--- src/rtl/dmem_pkg.sv ---
// Shared types and constants for the data memory responder.
// State encoding, latency counter width and latched operation codes.
package dmem_pkg;

  typedef enum logic [1:0] {
    IDLE = 2'd0,
    WAIT = 2'd1,
    DONE = 2'd2
  } state_e;

  localparam int CNT_W = 8;

  typedef enum logic {
    OP_RD = 1'b0,
    OP_WR = 1'b1
  } op_e;

endpackage

--- src/rtl/data_memory_responder_if.sv ---
// CPU data-port bus between the MEM stage (master) and the memory responder (slave).
// Signal suffixes are from the responder's point of view.
interface data_memory_responder_if #(
  parameter int DATA_W = 32
);
  logic              memRead_i;
  logic              memWrite_i;
  logic [31:0]       addr_i;
  logic [DATA_W-1:0] WriteData_i;
  logic [DATA_W-1:0] ReadData_o;
  logic              ack_o;
  logic              stall_o;
  logic              err_o;

  modport master (
    output memRead_i, memWrite_i, addr_i, WriteData_i,
    input  ReadData_o, ack_o, stall_o, err_o
  );

  modport slave (
    input  memRead_i, memWrite_i, addr_i, WriteData_i,
    output ReadData_o, ack_o, stall_o, err_o
  );
endinterface

--- src/rtl/dmem_array.sv ---
// DEPTH x DATA_W word storage: synchronous write, registered read.
// Contents are never reset; only the read-data register clears on reset.
module dmem_array #(
  parameter int DATA_W = 32,
  parameter int DEPTH  = 32,
  parameter int ADDR_W = $clog2(DEPTH)
) (
  input  logic              clk_i,
  input  logic              rst_i,
  input  logic              we_i,
  input  logic              re_i,
  input  logic [ADDR_W-1:0] idx_i,
  input  logic [DATA_W-1:0] wdata_i,
  output logic [DATA_W-1:0] rdata_o
);

  logic [DATA_W-1:0] mem_q [DEPTH];
  logic [DATA_W-1:0] rdata_q;

  always_ff @(posedge clk_i) begin
    if (we_i) begin
      mem_q[idx_i] <= wdata_i;
    end
  end

  // Read data holds its value until the next read completes.
  always_ff @(posedge clk_i or posedge rst_i) begin
    if (rst_i) begin
      rdata_q <= '0;
    end else if (re_i) begin
      rdata_q <= mem_q[idx_i];
    end
  end

  assign rdata_o = rdata_q;

endmodule

--- src/rtl/data_memory_responder.sv ---
// Multi-cycle data memory responder: accepts one request, stalls the pipeline,
// then pulses ack_o (and err_o for misaligned or read+write requests) LATENCY cycles later.
module data_memory_responder
  import dmem_pkg::*;
#(
  parameter int DATA_W  = 32,
  parameter int DEPTH   = 32,
  parameter int ADDR_W  = $clog2(DEPTH),
  parameter int LATENCY = 10
) (
  input  logic clk_i,
  input  logic rst_i,
  data_memory_responder_if.slave bus
);

  localparam logic [CNT_W-1:0] CNT_LOAD = (LATENCY > 1) ? CNT_W'(LATENCY - 2) : '0;

  state_e            state_q, state_d;
  logic [CNT_W-1:0]  cnt_q, cnt_d;
  op_e               op_q, op_d;
  logic [ADDR_W-1:0] idx_q, idx_d;
  logic [DATA_W-1:0] wdata_q, wdata_d;
  logic              errf_q, errf_d;
  logic              ack_q, ack_d;
  logic              err_q, err_d;

  logic request;
  logic stall;
  logic enter_done;
  logic mem_we, mem_re;
  logic unused_addr_bits;

  assign request          = bus.memRead_i | bus.memWrite_i;
  assign unused_addr_bits = ^bus.addr_i[31:ADDR_W+2];

  always_comb begin
    state_d = state_q;
    cnt_d   = cnt_q;
    op_d    = op_q;
    idx_d   = idx_q;
    wdata_d = wdata_q;
    errf_d  = errf_q;
    stall   = 1'b0;
    case (state_q)
      IDLE: begin
        stall = request;
        if (request) begin
          // Read+write together is resolved as a write and flagged.
          op_d    = bus.memWrite_i ? OP_WR : OP_RD;
          idx_d   = bus.addr_i[ADDR_W+1:2];
          wdata_d = bus.WriteData_i;
          errf_d  = (bus.addr_i[1:0] != 2'b00) | (bus.memRead_i & bus.memWrite_i);
          if (LATENCY == 1) begin
            state_d = DONE;
          end else begin
            state_d = WAIT;
            cnt_d   = CNT_LOAD;
          end
        end
      end
      WAIT: begin
        stall = 1'b1;
        if (cnt_q == '0) begin
          state_d = DONE;
        end else begin
          cnt_d = cnt_q - CNT_W'(1);
        end
      end
      DONE: begin
        state_d = IDLE;
      end
      default: begin
        state_d = IDLE;
      end
    endcase
  end

  // op_d/idx_d/wdata_d already carry the live request when DONE is entered straight from IDLE.
  assign enter_done = (state_d == DONE) && (state_q != DONE);
  assign mem_we     = enter_done && (op_d == OP_WR);
  assign mem_re     = enter_done && (op_d == OP_RD);
  assign ack_d      = enter_done;
  assign err_d      = enter_done & errf_d;

  always_ff @(posedge clk_i or posedge rst_i) begin
    if (rst_i) begin
      state_q <= IDLE;
      cnt_q   <= '0;
      op_q    <= OP_RD;
      idx_q   <= '0;
      wdata_q <= '0;
      errf_q  <= 1'b0;
      ack_q   <= 1'b0;
      err_q   <= 1'b0;
    end else begin
      state_q <= state_d;
      cnt_q   <= cnt_d;
      op_q    <= op_d;
      idx_q   <= idx_d;
      wdata_q <= wdata_d;
      errf_q  <= errf_d;
      ack_q   <= ack_d;
      err_q   <= err_d;
    end
  end

  dmem_array #(
    .DATA_W (DATA_W),
    .DEPTH  (DEPTH),
    .ADDR_W (ADDR_W)
  ) u_array (
    .clk_i   (clk_i),
    .rst_i   (rst_i),
    .we_i    (mem_we),
    .re_i    (mem_re),
    .idx_i   (idx_d),
    .wdata_i (wdata_d),
    .rdata_o (bus.ReadData_o)
  );

  assign bus.ack_o   = ack_q;
  assign bus.err_o   = err_q;
  assign bus.stall_o = stall;

endmodule

--- src/flat_wrapper.sv ---
// flat-port wrapper written by rule: the top's interface ports become plain ports
module data_memory_responder_flat import dmem_pkg::*;
#(
  parameter int DATA_W  = 32,
  parameter int DEPTH   = 32,
  parameter int ADDR_W  = $clog2(DEPTH),
  parameter int LATENCY = 10
)
  (clk_i, rst_i, bus_memRead_i, bus_memWrite_i, bus_addr_i, bus_WriteData_i, bus_ReadData_o, bus_ack_o, bus_stall_o, bus_err_o);
  data_memory_responder_if #(.DATA_W(DATA_W)) bus_i ();
  input  logic clk_i;
  input  logic rst_i;
  input wire logic [$bits(bus_i.memRead_i)-1:0] bus_memRead_i;
  input wire logic [$bits(bus_i.memWrite_i)-1:0] bus_memWrite_i;
  input wire logic [$bits(bus_i.addr_i)-1:0] bus_addr_i;
  input wire logic [$bits(bus_i.WriteData_i)-1:0] bus_WriteData_i;
  output wire logic [$bits(bus_i.ReadData_o)-1:0] bus_ReadData_o;
  output wire logic [$bits(bus_i.ack_o)-1:0] bus_ack_o;
  output wire logic [$bits(bus_i.stall_o)-1:0] bus_stall_o;
  output wire logic [$bits(bus_i.err_o)-1:0] bus_err_o;
  assign bus_i.memRead_i = bus_memRead_i;
  assign bus_i.memWrite_i = bus_memWrite_i;
  assign bus_i.addr_i = bus_addr_i;
  assign bus_i.WriteData_i = bus_WriteData_i;
  assign bus_ReadData_o = bus_i.ReadData_o;
  assign bus_ack_o = bus_i.ack_o;
  assign bus_stall_o = bus_i.stall_o;
  assign bus_err_o = bus_i.err_o;
  data_memory_responder #(.DATA_W(DATA_W), .DEPTH(DEPTH), .ADDR_W(ADDR_W), .LATENCY(LATENCY)) u_core (.clk_i(clk_i), .rst_i(rst_i), .bus(bus_i));
endmodule
--- config.mk ---
export PLATFORM = ihp-sg13g2
export DESIGN_NAME = data_memory_responder_flat
export DESIGN_NICKNAME = d
export VERILOG_FILES = /design/src/rtl/dmem_pkg.sv /design/src/rtl/data_memory_responder_if.sv /design/src/rtl/dmem_array.sv /design/src/rtl/data_memory_responder.sv /design/src/flat_wrapper.sv
export SDC_FILE = /design/constraint.sdc
export NUM_CORES = 1
export LEC_CHECK = 0
export BUFFER_PORTS_ARGS = -buffer_cell sg13g2_buf_2
export CAP_MARGIN = 15
export CORE_ASPECT_RATIO = 1.75
export CORE_MARGIN = 35
export CORE_UTILIZATION = 30
export DETAILED_ROUTE_END_ITERATION = 16
export SLEW_MARGIN = 10
export SYNTH_ARGS = -nofsm -noshare
export SYNTH_HDL_FRONTEND = slang
export SYNTH_HIERARCHICAL = 1
export SYNTH_SLANG_ARGS = --single-unit
--- constraint.sdc ---
create_clock -name clk_i -period 5 [get_ports clk_i]
set_input_delay 0.5 -clock clk_i [delete_from_list [all_inputs] [get_ports clk_i]]
set_output_delay 0.5 -clock clk_i [all_outputs]
set_load 0.05 [all_outputs]
==> reports/metrics.yaml, run 1 <==
drt-initial-drc-count: 1982
path_buf_inv: 4
clk_latency_ns: 0.39
crit_chain: "nor2_2, nor2b_2, buf_1, mux2_1, buf_1, nor2b_1, buf_1, nand2_2, nor2_1, buf_2, mux2_1"
status: "finished clean"
via_per_inst: 6.442
wl_per_cell_um: 45.20
crit_required_ns: 5.26
rr_worst_depth: 11
power_density_nw_per_um2: 191.1
cts_root_buffer: "buf_16"
tns_ns: 0
vias: 31610
hold_slack_ns: 0.2915
synth_ff_type: "dfrbpq_1"
routed_wl_um: 221800
cp_top_family: "simple AND/OR/NAND/NOR gates"
ys_seq_elements: 1106
numCtsBuffers: 180
die-height_um: 810.2
cp.arrival_ns: 4.10
cts-htree-levels: 5
grt_overflow: 0
slew_headroom_pct: 54.81
yosysWarnings: 5
netlist_top_cells_area: "dfrbpq_1, mux2_1, mux4_1"
vdd_drop_max_uv: 3117
syn_inst: 3517
dp_hpwl_um: 165900
fmax_ghz: 0.2607
cts_resized: 0
path_clk_slew_ns: 0.03
dp_slack_ns: 0.8275
core_um2: 311700
grt_pass1_vias: 33200
grt_first_pass_wirelength_um: 307100
whs_path_depth: 2
rows: 195
skew_ns: 0.01243
finalMaxSlewViolations: 0
crit_type: "flip-flop to flip-flop"
nNetsFinal: 4955
placed_cell_area_um2: 99860
p_leak_uw: 13.38
finalSetupViolations: 0
rsz0062_at_grt: "no"
die_x_um: 493.0
crit_fanout: 8
fin_crit_ns: 3.836
grt_max_degree: 9
synth_area_um2: 93920
initial_core_util_pct: 30.13
cts_buffer_depth: 4
postCtsSetupRepairBufs: 0
worst-path-stages: 11
drive_gt1_share_pct: 6.929
ios: 103
cts_tree: "done"
r2r_slack_ns: 1.16
finalHoldViolCount: 0
period_share_pct: 76.72
dr.pass1.iters: 4
worstSetupEndpointType: "flip-flop"
synth_seq_area_share_pct: 57.69
place.gp.congestion: 0.4685
worst_slew_pin_slew_ns: 1.133
port_buffers: 77
finalInstanceArea_um2: 109000
min_path_type: "flip-flop to flip-flop"
antenna_found_initial: 6
yosysUniqueCellTypes: 35
cp_common_cell: "buf_1"
drc: 0
n_antenna_cell: 0
maxCapViolCount: 0
cp-start-kind: "flip-flop"
post-synth-top-area-fraction_pct: 57.69
total_power_uw: 20830
cts.sinks: 1106
yosysMostFrequentCell: "mux2_1"
dieArea_um2: 399400
hold_buffers: 0
max_stage_delay_ns: 0.86
avgSynthCellArea_um2: 26.71
area_growth_pct: 16.08
tapCellCount: 0
synth_common_cells: "mux2_1, dfrbpq_1, a22oi_1, buf_1, buf_8"
ant_nets: 0
yosys.area.top_type: "dfrbpq_1"
grtUsageTotal_pct: 6.982
cp_slowest_cell: "nor2_1"
worst_slack_ns: 1.164
drv_fanout: 0
-- state kept, by name, indices dropped and copies added (netlist names) --
name,flops
u_core/errf_q,1
u_core/idx_q,5
u_core/u_array/mem_q,1024
u_core/bus.err_o,1
u_core/op_q,1
u_core/state_q,1
u_core/u_array/rdata_o,32
u_core/wdata_q,32
u_core/bus.ack_o,1
u_core/cnt_q,8
-- metrics by stage --
stage          cells  utilization [%]
3_5_place_dp    4705            32.04
6_report        4907            34.98
2_1_floorplan   4540                -
4_1_cts         4907            34.98
3_3_place_gp    4705            32.04
5_1_grt         4907            34.98
-- power by group --
| group | switching [uW] | internal [uW] |
|---|---|---|
| registers | 0 | 12000 |
| logic | 108 | 10.0 |
| clock network | 2880 | 5870 |
-- cells in the final DEF, fill, tap and decap left out, types with 23 or more instances in the layout --
master    count
mux2_1     1339
dfrbpq_1   1106
tiehi      1024
buf_1       436
buf_16      202
a22oi_1     158
buf_2       121
mux4_1      111
nor2_1       53
nand2_1      52
a21oi_1      46
nand3_1      36
inv_1        32
o21ai_1      31
a221oi_1     29
nand2b_1     27
and2_1       23
-- worst paths after layout --
path,from,end
max,u_core/bus.ack_o,u_core/u_array/mem_q[21][12]
min reg2reg,u_core/u_array/rdata_o[20],u_core/u_array/rdata_o[20]
min,u_core/u_array/rdata_o[20],u_core/u_array/rdata_o[20]
max in group asynchronous,rst_i,u_core/u_array/rdata_o[3]
max reg2reg,u_core/bus.ack_o,u_core/u_array/mem_q[21][12]
min in group asynchronous,rst_i,u_core/u_array/rdata_o[19]
-- per-layer routing --
layer / global-route usage [%] / vias to the layer above / wire length, um
Metal3: 10.03 / 744 / 88410
Metal5: 0 / - / 52
Metal1: - / 15510 / -
Metal4: 0.3947 / 14 / 8856
Metal2: 18.29 / 15350 / 124500
-- kinds of logic (layout without fill, tap and decap cells) --
logic type	count (synthesis)	count (layout)	synth area share, %
mux	1450	1450	30.37
buf+inv	430	797	6.385
flops	1106	1106	57.69
other cells	1	1024	0.007728
simple gates	262	262	2.475
compound gates	268	268	3.071
-- worst min-delay path: stages, from the launching register on --
cell and delay [ns]:
dfrbpq_1 0.17, inv_1 0.03, a21oi_1 0.05
-- cell type report --
class	count	area (um^2)
clock buffers	202	9163
flip-flops and latches	1106	54180
fillers	18870	202700
tie cells	1024	7432
inverters	34	192.3
multi-input cells	1980	33740
repair buffers	561	4320
No activity file was read; power rests on OpenSTA's default activity.
==> run 2, diff against run 1 <==
- clock period: 5 -> 4 ns (I/O delays scaled with it)
==> run 2 against run 1 <==
Compared with the run above: die area is the same; clock power grew 26%; the run now ends with max-fanout violations unresolved; largest cell class unchanged; cell count grew 0.61%; global-route usage is essentially flat; critical endpoint is now u_core/u_array/mem_q[30][6].
==> reports/metrics.yaml, run 2 (same netlist as run 1, synthesis figures left out) <==
violations: "max-fanout violations"
initial_core_util_pct: 30.13
grt_pass1_vias: 33240
crit_type: "flip-flop to flip-flop"
total_power_uw: 26040
fmax_ghz: 0.3019
grt_max_degree: 9
power_density_nw_per_um2: 237.6
skew_ns: 0.01487
core_um2: 311700
seq_area_um2: 54180
final_cell_mix: "mux2_1, dfrbpq_1, tiehi"
clockPowerShare_pct: 42.1
nNetsFinal: 4982
cts_root_buffer: "buf_16"
slew_headroom_pct: 59.44
p_switching_uw: 3732
seq_power_share_pct: 57.4
crit_fanout: 8
dieArea_um2: 399400
cts-htree-levels: 5
grtUsagemetal3_pct: 10.13
min_path_type: "input port to flip-flop"
finalInstanceArea_um2: 109600
port_buffers: 77
maxCapViolCount: 0
rsz0062_at_grt: "no"
ant_nets: 0
place.gp.congestion: 0.4689
tapCellCount: 0
grtUsagemetal4_pct: 0.3773
tns_ns: 0
antenna_found_initial: 6
ios: 103
placed_cell_area_um2: 100400
vdd_drop_max_uv: 4204
grt.busiest_layer: "Metal2"
via_per_inst: 6.443
finalSetupViolations: 0
crit_required_ns: 4.26
fillerInstances: 18900
period_share_pct: 82.80
cts.sinks: 1106
grtUsageTotal_pct: 6.993
numCtsBuffers: 180
status: "complete, but fails checks"
p_leak_uw: 13.35
finalHoldViolCount: 0
postCtsSetupRepairBufs: 0
drt-initial-drc-count: 2152
cts_resized: 0
multi_input_area_um2: 33740
die_x_um: 493.0
grt_first_pass_wirelength_um: 307600
die-height_um: 810.2
largest_reg_flops: 1024
switching_share_pct: 14.33
final_cells: 4937
top_register: "u_core/u_array/mem_q"
path_clk_slew_ns: 0.02
hold_buffers: 0
finalMaxSlewViolations: 0
fin_crit_ns: 3.312
area_growth_pct: 16.71
power_frac_comb_pct: 0.6
drc: 0
cts_tree: "done"
final_common_cell: "mux2_1"
final_core_utilization_pct: 35.17
grt_overflow: 0
cts_buffer_depth: 4
drv_fanout: 2
p_int_uw: 22290
dp_hpwl_um: 167400
worstSetupEndpointType: "flip-flop"
clk_latency_ns: 0.39
cp.arrival_ns: 3.57
rows: 195
dr.pass1.iters: 5
routed_wl_um: 222300
cp-start-kind: "flip-flop"
place_inst: 4732
drive_gt1_share_pct: 8.391
worst_slew_pin_slew_ns: 1.017
vias: 31810
wl_per_cell_um: 45.03
metal2_usage_pct: 18.24
-- run 2: changes by cell type in the layout (fill, tap and decap cells not counted) --
cell       delta
antennanp     +3
buf_1        -47
buf_2        +48
buf_4        +15
buf_8        +11
-- run 2: final timing paths --
kind                                    start                           to  slack (ns)  depth (start not counted)
max reg2reg                 u_core/state_q[0]  u_core/u_array/mem_q[30][6]        0.69                          9
max                         u_core/state_q[0]  u_core/u_array/mem_q[30][6]        0.69                          9
min in group asynchronous               rst_i    u_core/u_array/rdata_o[8]        0.68                          2
max in group asynchronous               rst_i            u_core/wdata_q[3]        2.61                          4
min reg2reg                   u_core/cnt_q[7]              u_core/cnt_q[7]        0.28                          2
min                        bus_WriteData_i[6]            u_core/wdata_q[6]        0.25                          2
-- run 2: per-layer routing --
metal / part of all wire (%) / vias up / wire [um]
Metal5: 0.073 / - / 162
Metal4: 4.2 / 20 / 9351
Metal3: 40 / 794 / 89250
Metal2: 56 / 15430 / 123600
Metal1: - / 15560 / -
-- run 2: power groups by stage --
stage               Clock, uW  Combinational, uW  Sequential (uW)
CTS                     10900                134            14900
finish                  11000                150            14900
floorplan                   0                103            15100
global placement            0                134            15100
global route            11400                177            14900
detailed placement          0                134            15100
-- run 2: layout make-up --
cell class                 count  share of cell area [%]
timing repair buffer         588                   4.463
antenna                        3                 0.01490
multi-input combinational   1980                   30.78
inverter                      34                  0.1755
sequential                  1106                   49.43
tie                         1024                   6.780
clock buffer                 202                   8.359
-- run 2: critical path, cell delays in order (launching register included) --
cell	delay (ns)
dfrbpq_1	0.20
nor2_2	0.10
nor2b_2	0.39
mux2_1	0.32
buf_1	0.26
inv_4	0.16
nand3_1	0.33
nor2_1	0.79
buf_1	0.42
mux2_1	0.23
-- run 2: metrics by stage --
stage,hold slack [ns],worst slack [ns]
2_1_floorplan,0.2570,2.002
3_3_place_gp,0.2687,0.5273
3_5_place_dp,0.2732,0.5331
4_1_cts,0.08961,0.6838
5_1_grt,0.07984,0.4888
6_report,0.2473,0.6880
==> run 3, diff against run 2 <==
- clock period: 4 -> 3.1 ns (I/O delays scaled with it)
==> run 3 against run 2 <==
Compared with the run above: the run now ends clean; worst hold slack lost 0.077 ns; sequential power grew 30%; count of clock-buffer cells in the layout is the same; via count grew 1.3%.
==> reports/metrics.yaml, run 3 (same netlist as run 1, synthesis figures left out) <==
crit_required_ns: 3.36
drive_gt1_share_pct: 10.29
routed-wl-metal4_um: 9392
path_clk_slew_ns: 0.02
final_common_cell: "mux2_1"
rsz0062_at_grt: "no"
vdd_drop_max_uv: 10510
min_path_type: "input port to flip-flop"
initial_core_util_pct: 30.13
tapCellCount: 0
dp_slack_ns: 0.05670
die-height_um: 810.2
worstSetupEndpointType: "flip-flop"
grt_overflow: 0
port_buffers: 77
wl_metal3_um: 90270
die_x_um: 493.0
crit_fanout: 8
area_growth_pct: 18.32
place.gp.congestion: 0.4688
finalSetupViolations: 0
via_per_inst: 6.412
slew_headroom_pct: 82.24
finalMaxSlewViolations: 0
n_antenna_cell: 0
postCtsSetupRepairBufs: 0
status: "finished clean"
grt_pass1_vias: 33390
skew_ns: 0.01307
dp_hpwl_um: 171600
fmax_ghz: 0.3459
maxCapViolCount: 0
tns_ns: 0
period_share_pct: 93.25
dieArea_um2: 399400
drt-initial-drc-count: 1966
drv_fanout: 0
crit_type: "flip-flop to flip-flop"
dr.pass1.iters: 5
finalHoldViolCount: 0
top_register: "u_core/u_array/mem_q"
numCtsBuffers: 180
cts_root_buffer: "buf_16"
worst_slack_ns: 0.2094
nNetsFinal: 5071
final_cell_mix: "mux2_1, dfrbpq_1, tiehi"
hold_slack_ns: 0.1705
placed_cell_area_um2: 102000
largest_reg_flops: 1024
cts_buffer_depth: 4
routed_wl_um: 225800
ant_nets: 0
cts.sinks: 1106
drc: 0
total_power_uw: 33630
grt_max_degree: 9
clk_latency_ns: 0.39
worst_slew_pin_slew_ns: 0.4453
antenna_found_initial: 3
cp.arrival_ns: 3.15
grt_first_pass_wirelength_um: 312200
grtUsageTotal_pct: 7.110
power_density_nw_per_um2: 302.7
rows: 195
wl_per_cell_um: 44.96
p_leak_uw: 13.28
cts-htree-levels: 5
wl_metal2_um: 126100
finalInstanceArea_um2: 111100
cp-start-kind: "flip-flop"
vias: 32210
fin_crit_ns: 2.891
ios: 103
cts_tree: "done"
core_um2: 311700
==> run 3: cell types whose count changed in the layout (fill, tap and decap cells not counted), sizes merged <==
cell       delta
antennanp     -3
buf          +89
==> run 3: through the flow <==
step	utilization [%]	std cells
2_1_floorplan	-	4540
5_1_grt	35.65	5023
3_3_place_gp	32.71	4821
4_1_cts	35.65	5023
3_5_place_dp	32.71	4821
6_report	35.65	5023
==> run 3: report_power, final <==
group	switching, uW	internal (uW)	total (uW)
combinational	178	16.4	195
sequential	0	19300	19300
clock	4680	9480	14200
==> run 3: worst paths after layout <==
| kind | cells past startpoint | start | slack, ns | to |
|---|---|---|---|---|
| worst max-delay path | 10 | u_core/state_q[0] | 0.21 | u_core/u_array/mem_q[25][16] |
| worst min-delay path | 2 | bus_memWrite_i | 0.17 | u_core/op_q |
| worst max register to register | 10 | u_core/state_q[0] | 0.21 | u_core/u_array/mem_q[25][16] |
| worst min register to register | 2 | u_core/cnt_q[7] | 0.28 | u_core/cnt_q[7] |
| max in group asynchronous | 4 | rst_i | 1.81 | u_core/u_array/rdata_o[27] |
| min in group asynchronous | 2 | rst_i | 0.53 | u_core/u_array/rdata_o[11] |
==> run 3: worst max-delay path, cell delays in order (launching register included) <==
cell      delay, ns
dfrbpq_1       0.20
nor2_2         0.10
nor2b_2        0.38
mux2_1         0.39
buf_8          0.15
buf_1          0.16
nand3b_1       0.39
nor2_1         0.32
buf_1          0.21
buf_2          0.25
mux2_1         0.21
==> run 3: final cells by class <==
type	instances	area, um^2
inverter	34	192.3
sequential	1106	54180
fill	18870	200600
timing repair buffer	677	6416
multi-input combinational	1980	33740
tie	1024	7432
clock buffer	202	9163
==> run 3: layer usage <==
layer	share of wire, %	track usage, %
Metal3	40	10.20
Metal5	0.033	0
Metal2	56	18.54
Metal4	4.2	0.5082
==> run 3: what timing repair did <==
action                                  in CTS  in global routing
hold buffers                                 0                  0
resized for setup                            0                  1
endpoints found under the setup margin       0                 18
